The PDK used here is IHP SG13G2 with a modified .lib file: the timing, capacitance and power values were changed, while the .lef, .gds and wire RC files are unchanged. All results below are for the modified .lib, and differ from what the original PDK gives.

**config.mk**
```make
export PLATFORM = ihp-sg13g2
export DESIGN_NAME = usb_ep_tx_arbiter
export DESIGN_NICKNAME = d
export VERILOG_FILES = /design/src/rtl/usb_ep_tx_arbiter.sv
export SDC_FILE = /design/constraint.sdc
export NUM_CORES = 1
export LEC_CHECK = 0
export ABC_AREA = 1
export BUFFER_PORTS_ARGS = -buffer_cell sg13g2_buf_2
export CAP_MARGIN = 20
export CELL_PAD_IN_SITES_DETAIL_PLACEMENT = 1
export CELL_PAD_IN_SITES_GLOBAL_PLACEMENT = 2
export CORE_MARGIN = 20
export CORE_UTILIZATION = 33
export CTS_BUF_LIST = sg13g2_buf_8 sg13g2_buf_16
export CTS_CLUSTER_DIAMETER = 50
export DETAILED_ROUTE_END_ITERATION = 8
export LIB_FILES = /design/modified/sg13g2_stdcell_typ_1p20V_25C.lib
export MAX_ROUTING_LAYER = Metal4
export PLACE_DENSITY_LB_ADDON = 0.12
export SLEW_MARGIN = 20
export SYNTH_ARGS = -nofsm -noshare
export SYNTH_HDL_FRONTEND = slang
export SYNTH_SLANG_ARGS = --single-unit
```
**constraint.sdc**
```tcl
create_clock -name clk -period 2.6 [get_ports clk]
set_input_delay 0.39 -clock clk [delete_from_list [all_inputs] [get_ports clk]]
set_output_delay 0.39 -clock clk [all_outputs]
set_load 0.05 [all_outputs]
```
**src/rtl/usb_ep_tx_arbiter.sv**
```systemverilog
// rtl/usb_ep_tx_arbiter.sv - packet-level round-robin arbiter for the USB device transmit byte path
// Optional build macro USB_ARB_EP0_PRIO_EN: control endpoint EP0 always wins in IDLE and leaves rr_ptr untouched.
module usb_ep_tx_arbiter #(
   parameter int NUM_EP     = 4,
   parameter int DATA_W     = 8,
   parameter int MAX_PKT    = 64,
   parameter int IPG_CYCLES = 2
) (
   input  logic                       clk,
   input  logic                       rst,
   input  logic                       usb_en,
   input  logic [NUM_EP-1:0]          ep_req,
   input  logic [NUM_EP*DATA_W-1:0]   ep_data,
   input  logic [NUM_EP-1:0]          ep_last,
   output logic [NUM_EP-1:0]          ep_ready,
   output logic                       tx_valid,
   output logic [DATA_W-1:0]          tx_data,
   output logic                       tx_last,
   input  logic                       tx_ready,
   output logic [$clog2(NUM_EP)-1:0]  grant_id,
   output logic                       busy,
   output logic                       trunc_err,
   output logic [15:0]                pkt_cnt
);
   localparam int ID_W  = $clog2(NUM_EP);
   localparam int CNT_W = $clog2(MAX_PKT + 1);
   localparam int GAP_W = 4;

   typedef enum logic [1:0] {IDLE, XFER, GAP} state_t;

   state_t            state;
   logic [ID_W-1:0]   rr_ptr;
   logic [CNT_W-1:0]  byte_cnt;
   logic [GAP_W-1:0]  gap_cnt;
   logic [ID_W-1:0]   pick_id;
   logic              pick_valid;
   logic              pick_upd;
   logic              g_req;
   logic              g_last;
   logic [DATA_W-1:0] g_data;
   logic              at_limit;
   logic              beat;

   // Scan from the endpoint after the last winner, wrapping around.
   function automatic logic [ID_W:0] rr_pick(input logic [NUM_EP-1:0] req,
                                             input logic [ID_W-1:0]   ptr);
      logic [ID_W:0] res;
      int            idx;
      res = '0;
      for (int k = 1; k <= NUM_EP; k++) begin
         idx = int'(ptr) + k;
         if (idx >= NUM_EP) idx = idx - NUM_EP;
         if (!res[ID_W] && req[idx]) res = {1'b1, ID_W'(idx)};
      end
      return res;
   endfunction

   always_comb begin
      {pick_valid, pick_id} = rr_pick(ep_req, rr_ptr);
      pick_upd = 1'b1;
`ifdef USB_ARB_EP0_PRIO_EN
      if (ep_req[0]) begin
         pick_valid = 1'b1;
         pick_id    = '0;
         pick_upd   = 1'b0;
      end
`endif
   end

   always_comb begin
      g_req  = 1'b0;
      g_last = 1'b0;
      g_data = '0;
      for (int i = 0; i < NUM_EP; i++) begin
         if (ID_W'(i) == grant_id) begin
            g_req  = ep_req[i];
            g_last = ep_last[i];
            g_data = ep_data[i*DATA_W +: DATA_W];
         end
      end
   end

   assign at_limit = (byte_cnt == CNT_W'(MAX_PKT - 1));

   // XFER is a straight combinational passthrough of the granted endpoint.
   always_comb begin
      tx_valid = 1'b0;
      tx_data  = '0;
      tx_last  = 1'b0;
      ep_ready = '0;
      if (state == XFER) begin
         tx_valid = g_req;
         tx_data  = g_data;
         tx_last  = g_last | at_limit;
         for (int i = 0; i < NUM_EP; i++)
            ep_ready[i] = (ID_W'(i) == grant_id) & tx_ready;
      end
   end

   assign beat = tx_valid & tx_ready;
   assign busy = (state == XFER) || (state == GAP);

   always_ff @(posedge clk or posedge rst) begin
      if (rst) begin
         state     <= IDLE;
         grant_id  <= '0;
         rr_ptr    <= ID_W'(NUM_EP - 1);
         byte_cnt  <= '0;
         gap_cnt   <= '0;
         pkt_cnt   <= '0;
         trunc_err <= 1'b0;
      end else begin
         trunc_err <= 1'b0;
         case (state)
            IDLE: begin
               if (usb_en && pick_valid) begin
                  grant_id <= pick_id;
                  if (pick_upd) rr_ptr <= pick_id;
                  byte_cnt <= '0;
                  state    <= XFER;
               end
            end
            XFER: begin
               if (beat) begin
                  if (tx_last) begin
                     byte_cnt  <= '0;
                     pkt_cnt   <= pkt_cnt + 16'd1;
                     trunc_err <= at_limit & ~g_last;
                     gap_cnt   <= '0;
                     state     <= (IPG_CYCLES == 0) ? IDLE : GAP;
                  end else begin
                     byte_cnt <= byte_cnt + CNT_W'(1);
                  end
               end
            end
            GAP: begin
               if (gap_cnt == GAP_W'(IPG_CYCLES - 1)) state <= IDLE;
               else gap_cnt <= gap_cnt + GAP_W'(1);
            end
            default: state <= IDLE;
         endcase
      end
   end
endmodule

```
**ihp-sg13g2_excerpts/config.mk**
```make
# From ihp-sg13g2/config.mk (excerpt)
# A value set with ?= is a default, which the design's own settings replace.
export DONT_USE_CELLS += \
sg13g2_lgcp_1 \
sg13g2_sighold \
sg13g2_slgcp_1 \
sg13g2_dfrbp_2
export MIN_ROUTING_LAYER    ?= Metal2
export MAX_ROUTING_LAYER    ?= Metal5
```
**ihp-sg13g2_excerpts/tech.lef**
```lef
# From ihp-sg13g2/lef/sg13g2_tech.lef (excerpt)
LAYER Metal2
  TYPE ROUTING ;
  DIRECTION VERTICAL ;
  PITCH 0.48 ;
  WIDTH 0.20 ;
END Metal2
LAYER Metal3
  TYPE ROUTING ;
  DIRECTION HORIZONTAL ;
  PITCH 0.42 ;
  WIDTH 0.20 ;
END Metal3
LAYER Metal4
  TYPE ROUTING ;
  DIRECTION VERTICAL ;
  PITCH 0.48 ;
  WIDTH 0.20 ;
END Metal4
LAYER Metal5
  TYPE ROUTING ;
  DIRECTION HORIZONTAL ;
  PITCH 0.42 ;
  WIDTH 0.20 ;
END Metal5
# From ihp-sg13g2/lef/sg13g2_stdcell.lef (excerpt)
SITE CoreSite
  CLASS CORE ;
  SIZE 0.48 BY 3.78 ;
END CoreSite
```
**ihp-sg13g2_excerpts/setRC.tcl**
```tcl
# From ihp-sg13g2/setRC.tcl (excerpt)
# kohm/um and pF/um, for estimates until the routed wires are extracted.
set_layer_rc -layer Metal2 -resistance 2.53519E-03 -capacitance 1.69121E-04
set_layer_rc -layer Metal3 -resistance 1.54329E-03 -capacitance 1.82832E-04
set_layer_rc -layer Metal4 -resistance 6.31424E-04 -capacitance 1.66454E-04
set_layer_rc -layer Metal5 -resistance 6.84051E-04 -capacitance 8.57431E-05
set_wire_rc -signal -resistance 2.07259E-03 -capacitance 1.73072E-04
set_wire_rc -clock -resistance 2.48603E-03 -capacitance 1.44812E-04
```
**ihp-sg13g2_excerpts/modified/cells.lib**
```liberty
/* modified .lib (not the original values) */
/* An excerpt, not the whole library; the values are the modified ones that the flow read. It holds,
   for a selection of cell families, the type with the most total area after synthesis. It also
   covers part of the worst setup path after layout. Delay tables are given for some arcs of that
   path, cut to the rows and columns near its slews and loads. Of an arc's conditions, only those
   that set its delay on the path are kept. Further tables are examples, with their first few index
   points only. Everything else is left out. */
/* /design/modified/sg13g2_stdcell_typ_1p20V_25C.lib (modified) */
library (sg13g2_stdcell_typ_1p20V_25C) {
  delay_model : table_lookup;
  capacitive_load_unit (1,pf);
  leakage_power_unit : "1pW";
  time_unit : "1ns";
  voltage_unit : "1V";
  nom_voltage : 1.2;
  power_lut_template (POWER_7x7ds1) {
    variable_1 : input_transition_time;
    variable_2 : total_output_net_capacitance;
  }
  lu_table_template (TIMING_DELAY_7x7ds1) {
    variable_1 : input_net_transition;
    variable_2 : total_output_net_capacitance;
  }
  power_lut_template (passive_POWER_7x1ds1) {
    variable_1 : input_transition_time;
  }
  cell (sg13g2_a21oi_1) {
    area : 9.072;
    pin (Y) {
      direction : "output";
      function : "!((A1*A2)+B1)";
      timing () {
        related_pin : "A1";
        timing_sense : negative_unate;
        timing_type : combinational;
        cell_rise (TIMING_DELAY_7x7ds1) {
          index_1 ("0.0966, 0.174, 0.3294");
          index_2 ("0.001, 0.0234, 0.039");
          values ( \
            "0.0951686, 0.276622, 0.395121", \
            "0.113625, 0.312372, 0.432379", \
            "0.136556, 0.375418, 0.503298" \
          );
        }
      }
    }
    pin (A1) {
      direction : "input";
      capacitance : 0.00421949;
    }
    pin (A2) {
      direction : "input";
      capacitance : 0.00426929;
    }
    pin (B1) {
      direction : "input";
      capacitance : 0.00402961;
    }
  }
  cell (sg13g2_a22oi_1) {
    area : 10.8486;
    cell_leakage_power : 95.8169;
    pin (Y) {
      direction : "output";
      function : "!((A1*A2)+(B1*B2))";
      timing () {
        related_pin : "B2";
        timing_sense : negative_unate;
        timing_type : combinational;
        when : "(A1 * !A2)";
        cell_fall (TIMING_DELAY_7x7ds1) {
          index_1 ("0.0966, 0.174, 0.3294");
          index_2 ("0.001, 0.0234");
          values ( \
            "0.0784039, 0.223249", \
            "0.0971742, 0.27055", \
            "0.122592, 0.344599" \
          );
        }
      }
    }
    pin (A1) {
      direction : "input";
      capacitance : 0.00434505;
    }
    pin (A2) {
      direction : "input";
      capacitance : 0.00433397;
    }
    pin (B1) {
      direction : "input";
      capacitance : 0.00425302;
    }
    pin (B2) {
      direction : "input";
      capacitance : 0.00422155;
    }
  }
  cell (sg13g2_and2_1) {
    area : 9.072;
    cell_leakage_power : 104.584;
    pin (X) {
      direction : "output";
      function : "(A*B)";
      timing () {
        related_pin : "A";
        timing_sense : positive_unate;
        timing_type : combinational;
        cell_rise (TIMING_DELAY_7x7ds1) {
          index_1 ("0.0186, 0.0966");
          index_2 ("0.001, 0.0234");
          values ( \
            "0.0609937, 0.124275", \
            "0.0906082, 0.154785" \
          );
        }
      }
    }
    pin (A) {
      direction : "input";
      capacitance : 0.00259341;
    }
    pin (B) {
      direction : "input";
      capacitance : 0.00258684;
    }
  }
  cell (sg13g2_buf_2) {
    area : 9.072;
    pin (X) {
      direction : "output";
      function : "A";
      timing () {
        related_pin : "A";
        timing_sense : positive_unate;
        timing_type : combinational;
        cell_rise (TIMING_DELAY_7x7ds1) {
          index_1 ("0.0186, 0.0966");
          index_2 ("0.001, 0.0468, 0.078");
          values ( \
            "0.0381264, 0.0858174, 0.115578", \
            "0.0635857, 0.112012, 0.141739" \
          );
        }
      }
    }
    pin (A) {
      direction : "input";
      capacitance : 0.00285499;
    }
  }
  cell (sg13g2_buf_8) {
    area : 23.5872;
    cell_leakage_power : 664.982;
    pin (X) {
      direction : "output";
      function : "A";
    }
    pin (A) {
      direction : "input";
      capacitance : 0.0093367;
    }
  }
  cell (sg13g2_dfrbpq_1) {
    area : 48.9888;
    cell_leakage_power : 449.254;
    pin (Q) {
      direction : "output";
      function : "IQ";
      timing () {
        related_pin : "CLK";
        timing_sense : non_unate;
        timing_type : rising_edge;
        cell_fall (TIMING_DELAY_7x7ds1) {
          index_1 ("0.0186, 0.0966");
          index_2 ("0.039, 0.0648");
          values ( \
            "0.209609, 0.258739", \
            "0.242179, 0.291283" \
          );
        }
      }
    }
    pin (CLK) {
      direction : "input";
      capacitance : 0.00299125;
      internal_power () {
        rise_power (passive_POWER_7x1ds1) {
          index_1 ("0.0186, 0.0966, 0.174");
          values ( \
            "0.0110468, 0.0106605, 0.0106869" \
          );
        }
      }
    }
    pin (D) {
      direction : "input";
      capacitance : 0.00153319;
    }
    pin (RESET_B) {
      direction : "input";
      capacitance : 0.00549359;
    }
    ff (IQ,IQN) {
      clear : "RESET_B'";
      clocked_on : "CLK";
      next_state : "D";
    }
  }
  cell (sg13g2_inv_1) {
    area : 5.4432;
    cell_leakage_power : 86.3144;
    pin (Y) {
      direction : "output";
      function : "!(A)";
      timing () {
        related_pin : "A";
        timing_sense : negative_unate;
        timing_type : combinational;
        cell_rise (TIMING_DELAY_7x7ds1) {
          index_1 ("0.0966, 0.174, 0.3294");
          index_2 ("0.001, 0.0234, 0.039, 0.0648, 0.108");
          values ( \
            "0.0458084, 0.146486, 0.198193, 0.280544, 0.417965", \
            "0.0568782, 0.185185, 0.242923, 0.328846, 0.466733", \
            "0.0706675, 0.24505, 0.317876, 0.417796, 0.56497" \
          );
        }
      }
      internal_power () {
        related_pin : "A";
        rise_power (POWER_7x7ds1) {
          index_1 ("0.0186, 0.0966");
          index_2 ("0.001, 0.0234");
          values ( \
            "0.00133617, 0.00171823", \
            "0.00133577, 0.00150555" \
          );
        }
      }
    }
    pin (A) {
      direction : "input";
      capacitance : 0.00283878;
    }
  }
  cell (sg13g2_mux2_1) {
    area : 18.144;
    cell_leakage_power : 258.656;
    pin (X) {
      direction : "output";
      function : "(!S*A0)+(S*A1)";
      timing () {
        related_pin : "A0";
        timing_sense : positive_unate;
        timing_type : combinational;
        cell_rise (TIMING_DELAY_7x7ds1) {
          index_1 ("0.0186, 0.0966");
          index_2 ("0.001, 0.0234");
          values ( \
            "0.0824283, 0.156109", \
            "0.119481, 0.193509" \
          );
        }
      }
    }
    pin (A0) {
      direction : "input";
      capacitance : 0.0035591;
    }
    pin (A1) {
      direction : "input";
      capacitance : 0.0036923;
    }
    pin (S) {
      direction : "input";
      capacitance : 0.0064644;
    }
  }
  cell (sg13g2_nand2_1) {
    area : 7.2576;
    pin (Y) {
      direction : "output";
      function : "!(A*B)";
      timing () {
        related_pin : "A";
        timing_sense : negative_unate;
        timing_type : combinational;
        cell_fall (TIMING_DELAY_7x7ds1) {
          index_1 ("0.0186, 0.0966");
          index_2 ("0.001, 0.0234, 0.039");
          values ( \
            "0.0331642, 0.136556, 0.206671", \
            "0.0582243, 0.182159, 0.253195" \
          );
        }
      }
    }
    pin (A) {
      direction : "input";
      capacitance : 0.00375171;
    }
    pin (B) {
      direction : "input";
      capacitance : 0.00387156;
    }
  }
  cell (sg13g2_nand2_2) {
    area : 10.8864;
    cell_leakage_power : 107.599;
    pin (Y) {
      direction : "output";
      function : "!(A*B)";
    }
    pin (A) {
      direction : "input";
      capacitance : 0.00726911;
    }
    pin (B) {
      direction : "input";
      capacitance : 0.00742707;
    }
  }
  cell (sg13g2_nor2_1) {
    area : 7.2576;
    cell_leakage_power : 54.7295;
    pin (Y) {
      direction : "output";
      function : "!(A+B)";
      timing () {
        related_pin : "A";
        timing_sense : negative_unate;
        timing_type : combinational;
        cell_rise (TIMING_DELAY_7x7ds1) {
          index_1 ("0.0186, 0.0966, 0.174");
          index_2 ("0.001, 0.0234, 0.039");
          values ( \
            "0.0302025, 0.1245, 0.189141", \
            "0.0472396, 0.146909, 0.211767", \
            "0.056497, 0.166461, 0.232147" \
          );
        }
      }
      internal_power () {
        related_pin : "B";
        rise_power (POWER_7x7ds1) {
          index_1 ("0.0186, 0.0966");
          index_2 ("0.001, 0.0234");
          values ( \
            "0.00203968, 0.00242118", \
            "0.00196351, 0.00218989" \
          );
        }
      }
    }
    pin (A) {
      direction : "input";
      capacitance : 0.00431777;
    }
    pin (B) {
      direction : "input";
      capacitance : 0.00414507;
    }
  }
  cell (sg13g2_o21ai_1) {
    area : 9.072;
    cell_leakage_power : 83.5824;
    pin (Y) {
      direction : "output";
      function : "!((A1+A2)*B1)";
      timing () {
        related_pin : "A1";
        timing_sense : negative_unate;
        timing_type : combinational;
        cell_rise (TIMING_DELAY_7x7ds1) {
          index_1 ("0.0186, 0.0966");
          index_2 ("0.001, 0.0234, 0.039");
          values ( \
            "0.0741941, 0.248226, 0.367392", \
            "0.105837, 0.284196, 0.403676" \
          );
        }
      }
    }
    pin (A1) {
      direction : "input";
      capacitance : 0.00357384;
    }
    pin (A2) {
      direction : "input";
      capacitance : 0.00354104;
    }
    pin (B1) {
      direction : "input";
      capacitance : 0.00340221;
    }
  }
  cell (sg13g2_xnor2_1) {
    area : 14.5152;
    cell_leakage_power : 146.075;
    pin (Y) {
      direction : "output";
      function : "!(A^B)";
      timing () {
        related_pin : "A";
        timing_sense : non_unate;
        timing_type : combinational;
        cell_rise (TIMING_DELAY_7x7ds1) {
          index_1 ("0.0186, 0.0966");
          index_2 ("0.001, 0.0234, 0.039");
          values ( \
            "0.0543961, 0.186415, 0.276347", \
            "0.0819378, 0.218583, 0.308879" \
          );
        }
      }
    }
    pin (A) {
      direction : "input";
      capacitance : 0.0081516;
    }
    pin (B) {
      direction : "input";
      capacitance : 0.00737805;
    }
  }
}
```
The following results are with the modified .lib, not the original.
# After elaboration in Yosys (flattened, before gate mapping)
# Index checks and enable logic that the tools add are counted.
word_totals:
  regBits: 34
op_classes:
  n_addsub: 11
  magnitude_cmp: 8
  eq_ne: 12
  n_mux: 52
  bitwise: 8
  reduce_logical: 17
op_table:
  columns: ["operator", "n"]
  rows:
  - ["32-bit by 4-bit < comparator with 1-bit output (second input constant)", 4]
  - ["32-bit 2-to-1 mux", 4]
  - ["8-bit 2-to-1 mux", 5]
  - ["1-bit 2-to-1 mux", 21]
  - ["7-bit 2-to-1 mux", 3]
  - ["16-bit by 1-bit adder with 16-bit output (second input constant)", 1]
  - ["4-bit 2-to-1 mux", 4]
  - ["7-bit one-hot mux with 2 select lines", 1]
  - ["3-bit 2-to-1 mux", 4]
  - ["3-bit by 3-bit subtractor with 4-bit output (second input constant)", 3]
  - ["3-bit greater-or-equal comparator (second input constant)", 3]
  - ["1-bit binary-select mux with 2-bit select", 4]
  - ["2-bit 2-to-1 mux", 4]
  - ["2-bit inequality test (second input constant)", 4]
  - ["4-bit one-hot mux with 2 select lines", 1]
  - ["4-bit AND reduction", 2]
  - ["7-bit by 1-bit adder with 7-bit output (second input constant)", 1]
  - ["7-bit by 6-bit equality test with 1-bit output (second input constant)", 1]
  - ["2-bit by 2-bit adder with 3-bit output (second input constant)", 2]
  - ["1-bit bitwise AND", 6]
  - ["2-bit one-hot mux with 3 select lines", 1]
  - ["3-bit AND reduction", 2]
  - ["4-bit by 3-bit subtractor with 5-bit output (second input constant)", 1]
  - ["2-bit by 3-bit adder with 4-bit output (second input constant)", 1]
  - ["17 further kinds", 25]

# Logic depth before layout (Yosys ltp)
depth:
  ltp_word: 19
  ltp_mapped: 13
  depth_no_buf: 12

# Worst setup path before layout
# Ideal clock, no wire load.
synth_timing:
  kind: "register to output"
  from: "register grant_id[1]"
  to: "output port tx_data[0]"
  arrival_ns: 1.308
  t_required_ns: 2.210
  path_slack_ns: 0.902
  stages_incl_launch_ff: 6
  path_buffers: 0
  cell_sequence: "dfrbpq_1 -> inv_1 -> nand2_1 -> inv_1 -> a22oi_1 -> a21oi_1"
synth_via:
  elab_chain_len: 6
  word_cells_on_any_way: 9
  classes_between: "eq/ne (3); mux (5); reduce/logical (1)"
synth_rtl:
  columns: ["element", "line", "source"]
  rows:
  - ["from (decl)", "20", "output logic [$clog2(NUM_EP)-1:0] grant_id,"]
  - ["from (signal assigned)", "117", "grant_id <= pick_id;"]
  - ["2-bit logical NOT", "75", "if (ID_W'(i) == grant_id) begin"]
  - ["8-bit 2-to-1 mux (3 in a row)", "75", null]
  - ["8-bit 2-to-1 mux *", "75", null]
  - ["8-bit 2-to-1 mux *", "91", "if (state == XFER) begin"]
  - ["to (decl)", "17", "output logic [DATA_W-1:0] tx_data,"]
# Every way passes the cells marked *; elsewhere a longest branch is shown, timed or not.

# Worst setup path in the final report
layout_timing:
  from: "register grant_id[1]"
  to: "output port tx_data[3]"
# Same word-level chain as after synthesis.

# Use of the excerpt's cells after synthesis
synth_cells_by_type:
  columns: ["cell_type", "n", "total_area_um2"]
  rows:
  - ["dfrbpq_1", 34, 1665.6]
  - ["nor2_1", 71, 515.3]
  - ["inv_1", 63, 342.9]
  - ["a22oi_1", 18, 195.3]
  - ["xnor2_1", 12, 174.2]
  - ["a21oi_1", 14, 127.0]
  - ["nand2_2", 10, 108.9]
  - ["nand2_1", 13, 94.3]
  - ["o21ai_1", 6, 54.4]
  - ["buf_8", 1, 23.6]
  - ["mux2_1", 1, 18.1]
  - ["and2_1", 1, 9.1]
  - ["other types (10)", 64, 616.9]
  - ["all cells", 308, 3945.6]

# Worst setup path after layout, arc by arc
# Loads are pin plus wire capacitance. Wire resistance can move a delay away from a plain table lookup.
layout_launch:
  kind: "register to output"
  launch_clk_at_ns: 0.1101
layout_arcs:
  columns: ["cell_type", "arc", "edge_in_out", "wire_delay_in_ns", "input_transition_ns", "output_load_pF", "cell_delay_ns", "out_arrival_ns"]
  rows:
  - ["dfrbpq_1", "CLK->Q", "rise->fall", 0.0000, 0.0168, 0.0449, 0.2198, 0.3299]
  - ["inv_1", "A->Y", "fall->rise", 0.0000, 0.1224, 0.0089, 0.0884, 0.4183]
  - ["nand2_1", "A->Y", "rise->fall", 0.0000, 0.0701, 0.0140, 0.1177, 0.5360]
  - ["inv_1", "A->Y", "fall->rise", 0.0001, 0.1166, 0.0488, 0.2411, 0.7772]
  - ["a22oi_1", "B2->Y", "rise->fall", 0.0005, 0.2372, 0.0086, 0.1732, 0.9509]
  - ["a21oi_1", "A1->Y", "fall->rise", 0.0001, 0.1452, 0.0041, 0.1331, 1.0840]
  - ["buf_2", "A->X", "rise->rise", 0.0000, 0.0959, 0.0567, 0.1204, 1.2045]
layout_path_end:
  arrival_ns: 1.2058
  t_required_ns: 2.2100
  path_slack_ns: 1.0042

The following results are with the modified .lib, not the original.
==> reports/results.md <==
| Quantity | Reported | Unit |
| --- | --- | --- |
| Status | finished, final reports clean | - |
| Hold_buf cts | 0 | - |
| Post-route setup TNS | 0 | ns |
| Highest clock rate | 626.6 | MHz |
| Type of the worst setup path | register to output port | - |
| Flop-to-flop setup slack | 1.21 | ns |
| Top Layer Used | Metal4 | - |
| Slew margin rel. | 90.27 | % |
| VDD IR-drop max | 3.206 | mV |
| Ordered list of cells on the worst path | inv_1, nand2_1, inv_1, a22oi_1, a21oi_1, buf_2 | - |
| FF/Latch Area | 1666 | sq um |
| Largest driver fanout on the critical path | 8 | - |
| Leading post-synthesis cells by cell area | dfrbpq_1 (42%), nor2_1 (13%), inv_1 (8.7%) | - |
| Global placement routability congestion | 0.5954 | - |
| Post-synthesis average cell area | 12.81 | sq um |
| Cell with the most instances after synthesis | nor2_1 | - |
| Area of the multi-input gates | 1845 | sq um |
| Flip-flop and latch count after synthesis | 34 | - |
| HPWL reported at the end of detailed placement | 7606 | um |
| Die ar. | 22310 | sq um |
| Post-route design area | 4932 | sq um |
| Share of final-layout standard cells stronger than drive strength 1 | 27.45 | % |
| Fraction of the yosys area taken by sequential cells | 42.21 | % |
| WL final | 9128 | um |
| Power per cell area | 511.7 | nW/um^2 |
| Overall fraction of global-route tracks in use | 7.986 | % |
| Net count of the mapped netlist | 352 | - |
| Post-Syn Instances | 308 | - |
| Predominant post-synthesis flop cell | dfrbpq_1 | - |
| Clock Tree Root | buf_8 | - |
| Buffers on Ports | 77 | - |
| Most instantiated cells after synthesis | nor2_1 (71), inv_1 (63), dfrbpq_1 (34) | - |
| Reported leakage power | 366.0 | nW |
| Clock tree skew after final layout | 0.002331 | ns |
| Max-cap violations | 0 | - |
| Clock Tree Buf Depth | 2 | - |
| Number of placement rows | 28 | - |
| Drt wl/cell | 22.37 | um |
| First-pass GRT wire length | 14390 | um |
| Metal3 routed wirelength | 4356 | um |
| HP Class | register to register | - |
| Initial DRC Count | 67 | - |
| DRC | 0 | - |
| Synth Cell Area | 3946 | sq um |
| Final worst path period share | 61.38 | % |
| Sort of element at the start of the critical path | register | - |
| Slew at the pin closest to its max-slew limit | 0.2439 | ns |
| Peak per-stage delay on the critical path | 0.24 | ns |
| Amount of wire on Metal4 after detailed routing | 50 | um |
| Total iterations of the first detailed-routing run | 4 | - |
| Vias in the first global route | 2365 | - |
| Final ANT Viol Nets | 0 | - |
| Count of distinct cell types in the synthesized netlist | 22 | - |
| TritonCTS sink count | 34 | - |
| Area Growth Syn to Fin | 24.97 | % |
| RSZ-0062 raised after global routing | false | - |
| Yosys warns | 1 | - |
| DIE WIDTH | 149.4 | um |
| Shortest period the worst path allows | 1.596 | ns |
| Number of primary I/O pins | 78 | - |
| Final count of negative-setup-slack endpoints | 0 | - |
| Data required time of the critical path | 2.21 | ns |
| Layout net count | 448 | - |
| Setup repair bufs after CTS | 0 | - |
| Avg Vias per Cell | 5.213 | - |
| Biggest area consumer among synthesized cells | dfrbpq_1 | - |
| Vias | 2127 | - |
| Pins over their fanout limit | 0 | - |
| Largest net degree at the start of global routing | 9 | - |
| CP endpoint kind | output port | - |
| Critical Path AT | 1.21 | ns |
| Skew-Pair Late Insertion Delay | 0.11 | ns |
| Critical path's most frequent cell | inv_1 | - |
| Effective utilization at floorplan | 34.22 | % |
| Initial antenna violation count | 0 | - |
| Total of fill cells in the finished design | 876 | - |
| H-tree levels | 3 | - |
| Routed length on Metal2 | 4721 | um |
| Cts bufs inserted | 9 | - |
| Placed Instance Area | 4687 | sq um |
| Fraction of post-synthesis cell area in the top cell type by area | 42.21 | % |
| Critical-path top delay cell | inv_1 | - |
| Slew Limit Fails | 0 | - |
| Hold Fails Final Rpt | 0 | - |
| Quantity of gates resized following cts | 0 | - |
| Placeable core area | 11530 | sq um |
| CTS tree | built | - |
| N_taps | 0 | - |
| Clock slew at the register clock pins of the worst setup and hold paths | 0.02 | ns |
| End-of-flow core utilization | 42.76 | % |
| Number of diodes | 0 | - |
| Overflow left after global routing | 0 | - |
| Height of the chip | 149.4 | um |
cells by family (layout without fill, tap and decap cells):
family | count (synthesis) | after routing | synth area share [%]
compound gates | 38 | 38 | 9.548
xor+xnor | 14 | 14 | 5.150
buf+inv | 72 | 172 | 11.04
flops | 34 | 34 | 42.21
mux | 1 | 1 | 0.4598
simple gates | 149 | 149 | 31.59
sequential cells by signal (all words and copies together), names as in the netlist:
| name | flops |
|---|---|
| rr_ptr | 2 |
| trunc_err | 1 |
| byte_cnt | 7 |
| pkt_cnt | 16 |
| state | 2 |
| grant_id | 2 |
| gap_cnt | 4 |
worst max-delay path, delay by kind of cell, from the launching register on:
| kind | cells | cell delay (ns) |
|---|---|---|
| and+or+nand+nor | 1 | 0.12 |
| AOI/OAI and AO/OA | 2 | 0.30 |
| buffers and inverters | 3 | 0.45 |
| DFF | 1 | 0.22 |
per-layer routing:
| layer | up-vias | track usage [%] |
|---|---|---|
| Metal1 | 1182 | - |
| Metal2 | 936 | 13.82 |
| Metal3 | 9 | 9.620 |
| Metal4 | 0 | 0 |
| Metal5 | - | - |
cells in the final DEF (no fill, tap or decap), drive strengths merged:
cell,n
inv,77
nand2,23
nor4,6
nand2b,3
xnor2,12
o21ai,6
nor3,22
nand3,3
and2,1
nor2,77
buf,95
xor2,2
nor2b,14
dfrbpq,34
a21oi,14
a22oi,18
mux2,1
area by class of cell:
| cell class | instances | area share (%) |
|---|---|---|
| Inverter | 71 | 8.352 |
| Multi-Input combinational cell | 202 | 37.42 |
| Clock inverter | 6 | 0.6623 |
| Sequential cell | 34 | 33.77 |
| Clock buffer | 9 | 4.305 |
| Timing Repair Buffer | 86 | 15.49 |
stage by stage:
step	power (mW)	setup slack [ns]	std cells	hold slack (ns)
final	2.523	1.004	408	0.2595
after global routing	2.694	0.8558	408	0.2795
after CTS	2.559	0.9804	408	0.2638
after detailed placement	2.173	1.093	393	0.2588
after global placement	2.164	1.100	393	0.2534
after floorplan	1.864	0.9023	308	0.2427
final timing paths:
kind / start / endpoint / depth (start not counted)
min in group asynchronous: rst / gap_cnt[2] / 2
worst max register to register: rr_ptr[0] / byte_cnt[5] / 9
max in group asynchronous: rst / byte_cnt[0] / 4
worst min-delay path: pkt_cnt[12] / pkt_cnt[12] / 2
worst max-delay path: grant_id[1] / tx_data[3] / 6
worst min register to register: pkt_cnt[12] / pkt_cnt[12] / 2
power breakdown:
group / total, mW / internal [mW] / switching (mW)
Clock: 0.372 / 0.215 / 0.157
Sequential: 0.984 / 0.884 / 0.101
Combinational: 1.17 / 0.297 / 0.869
Note: power is estimated with default switching activity, not from simulation.
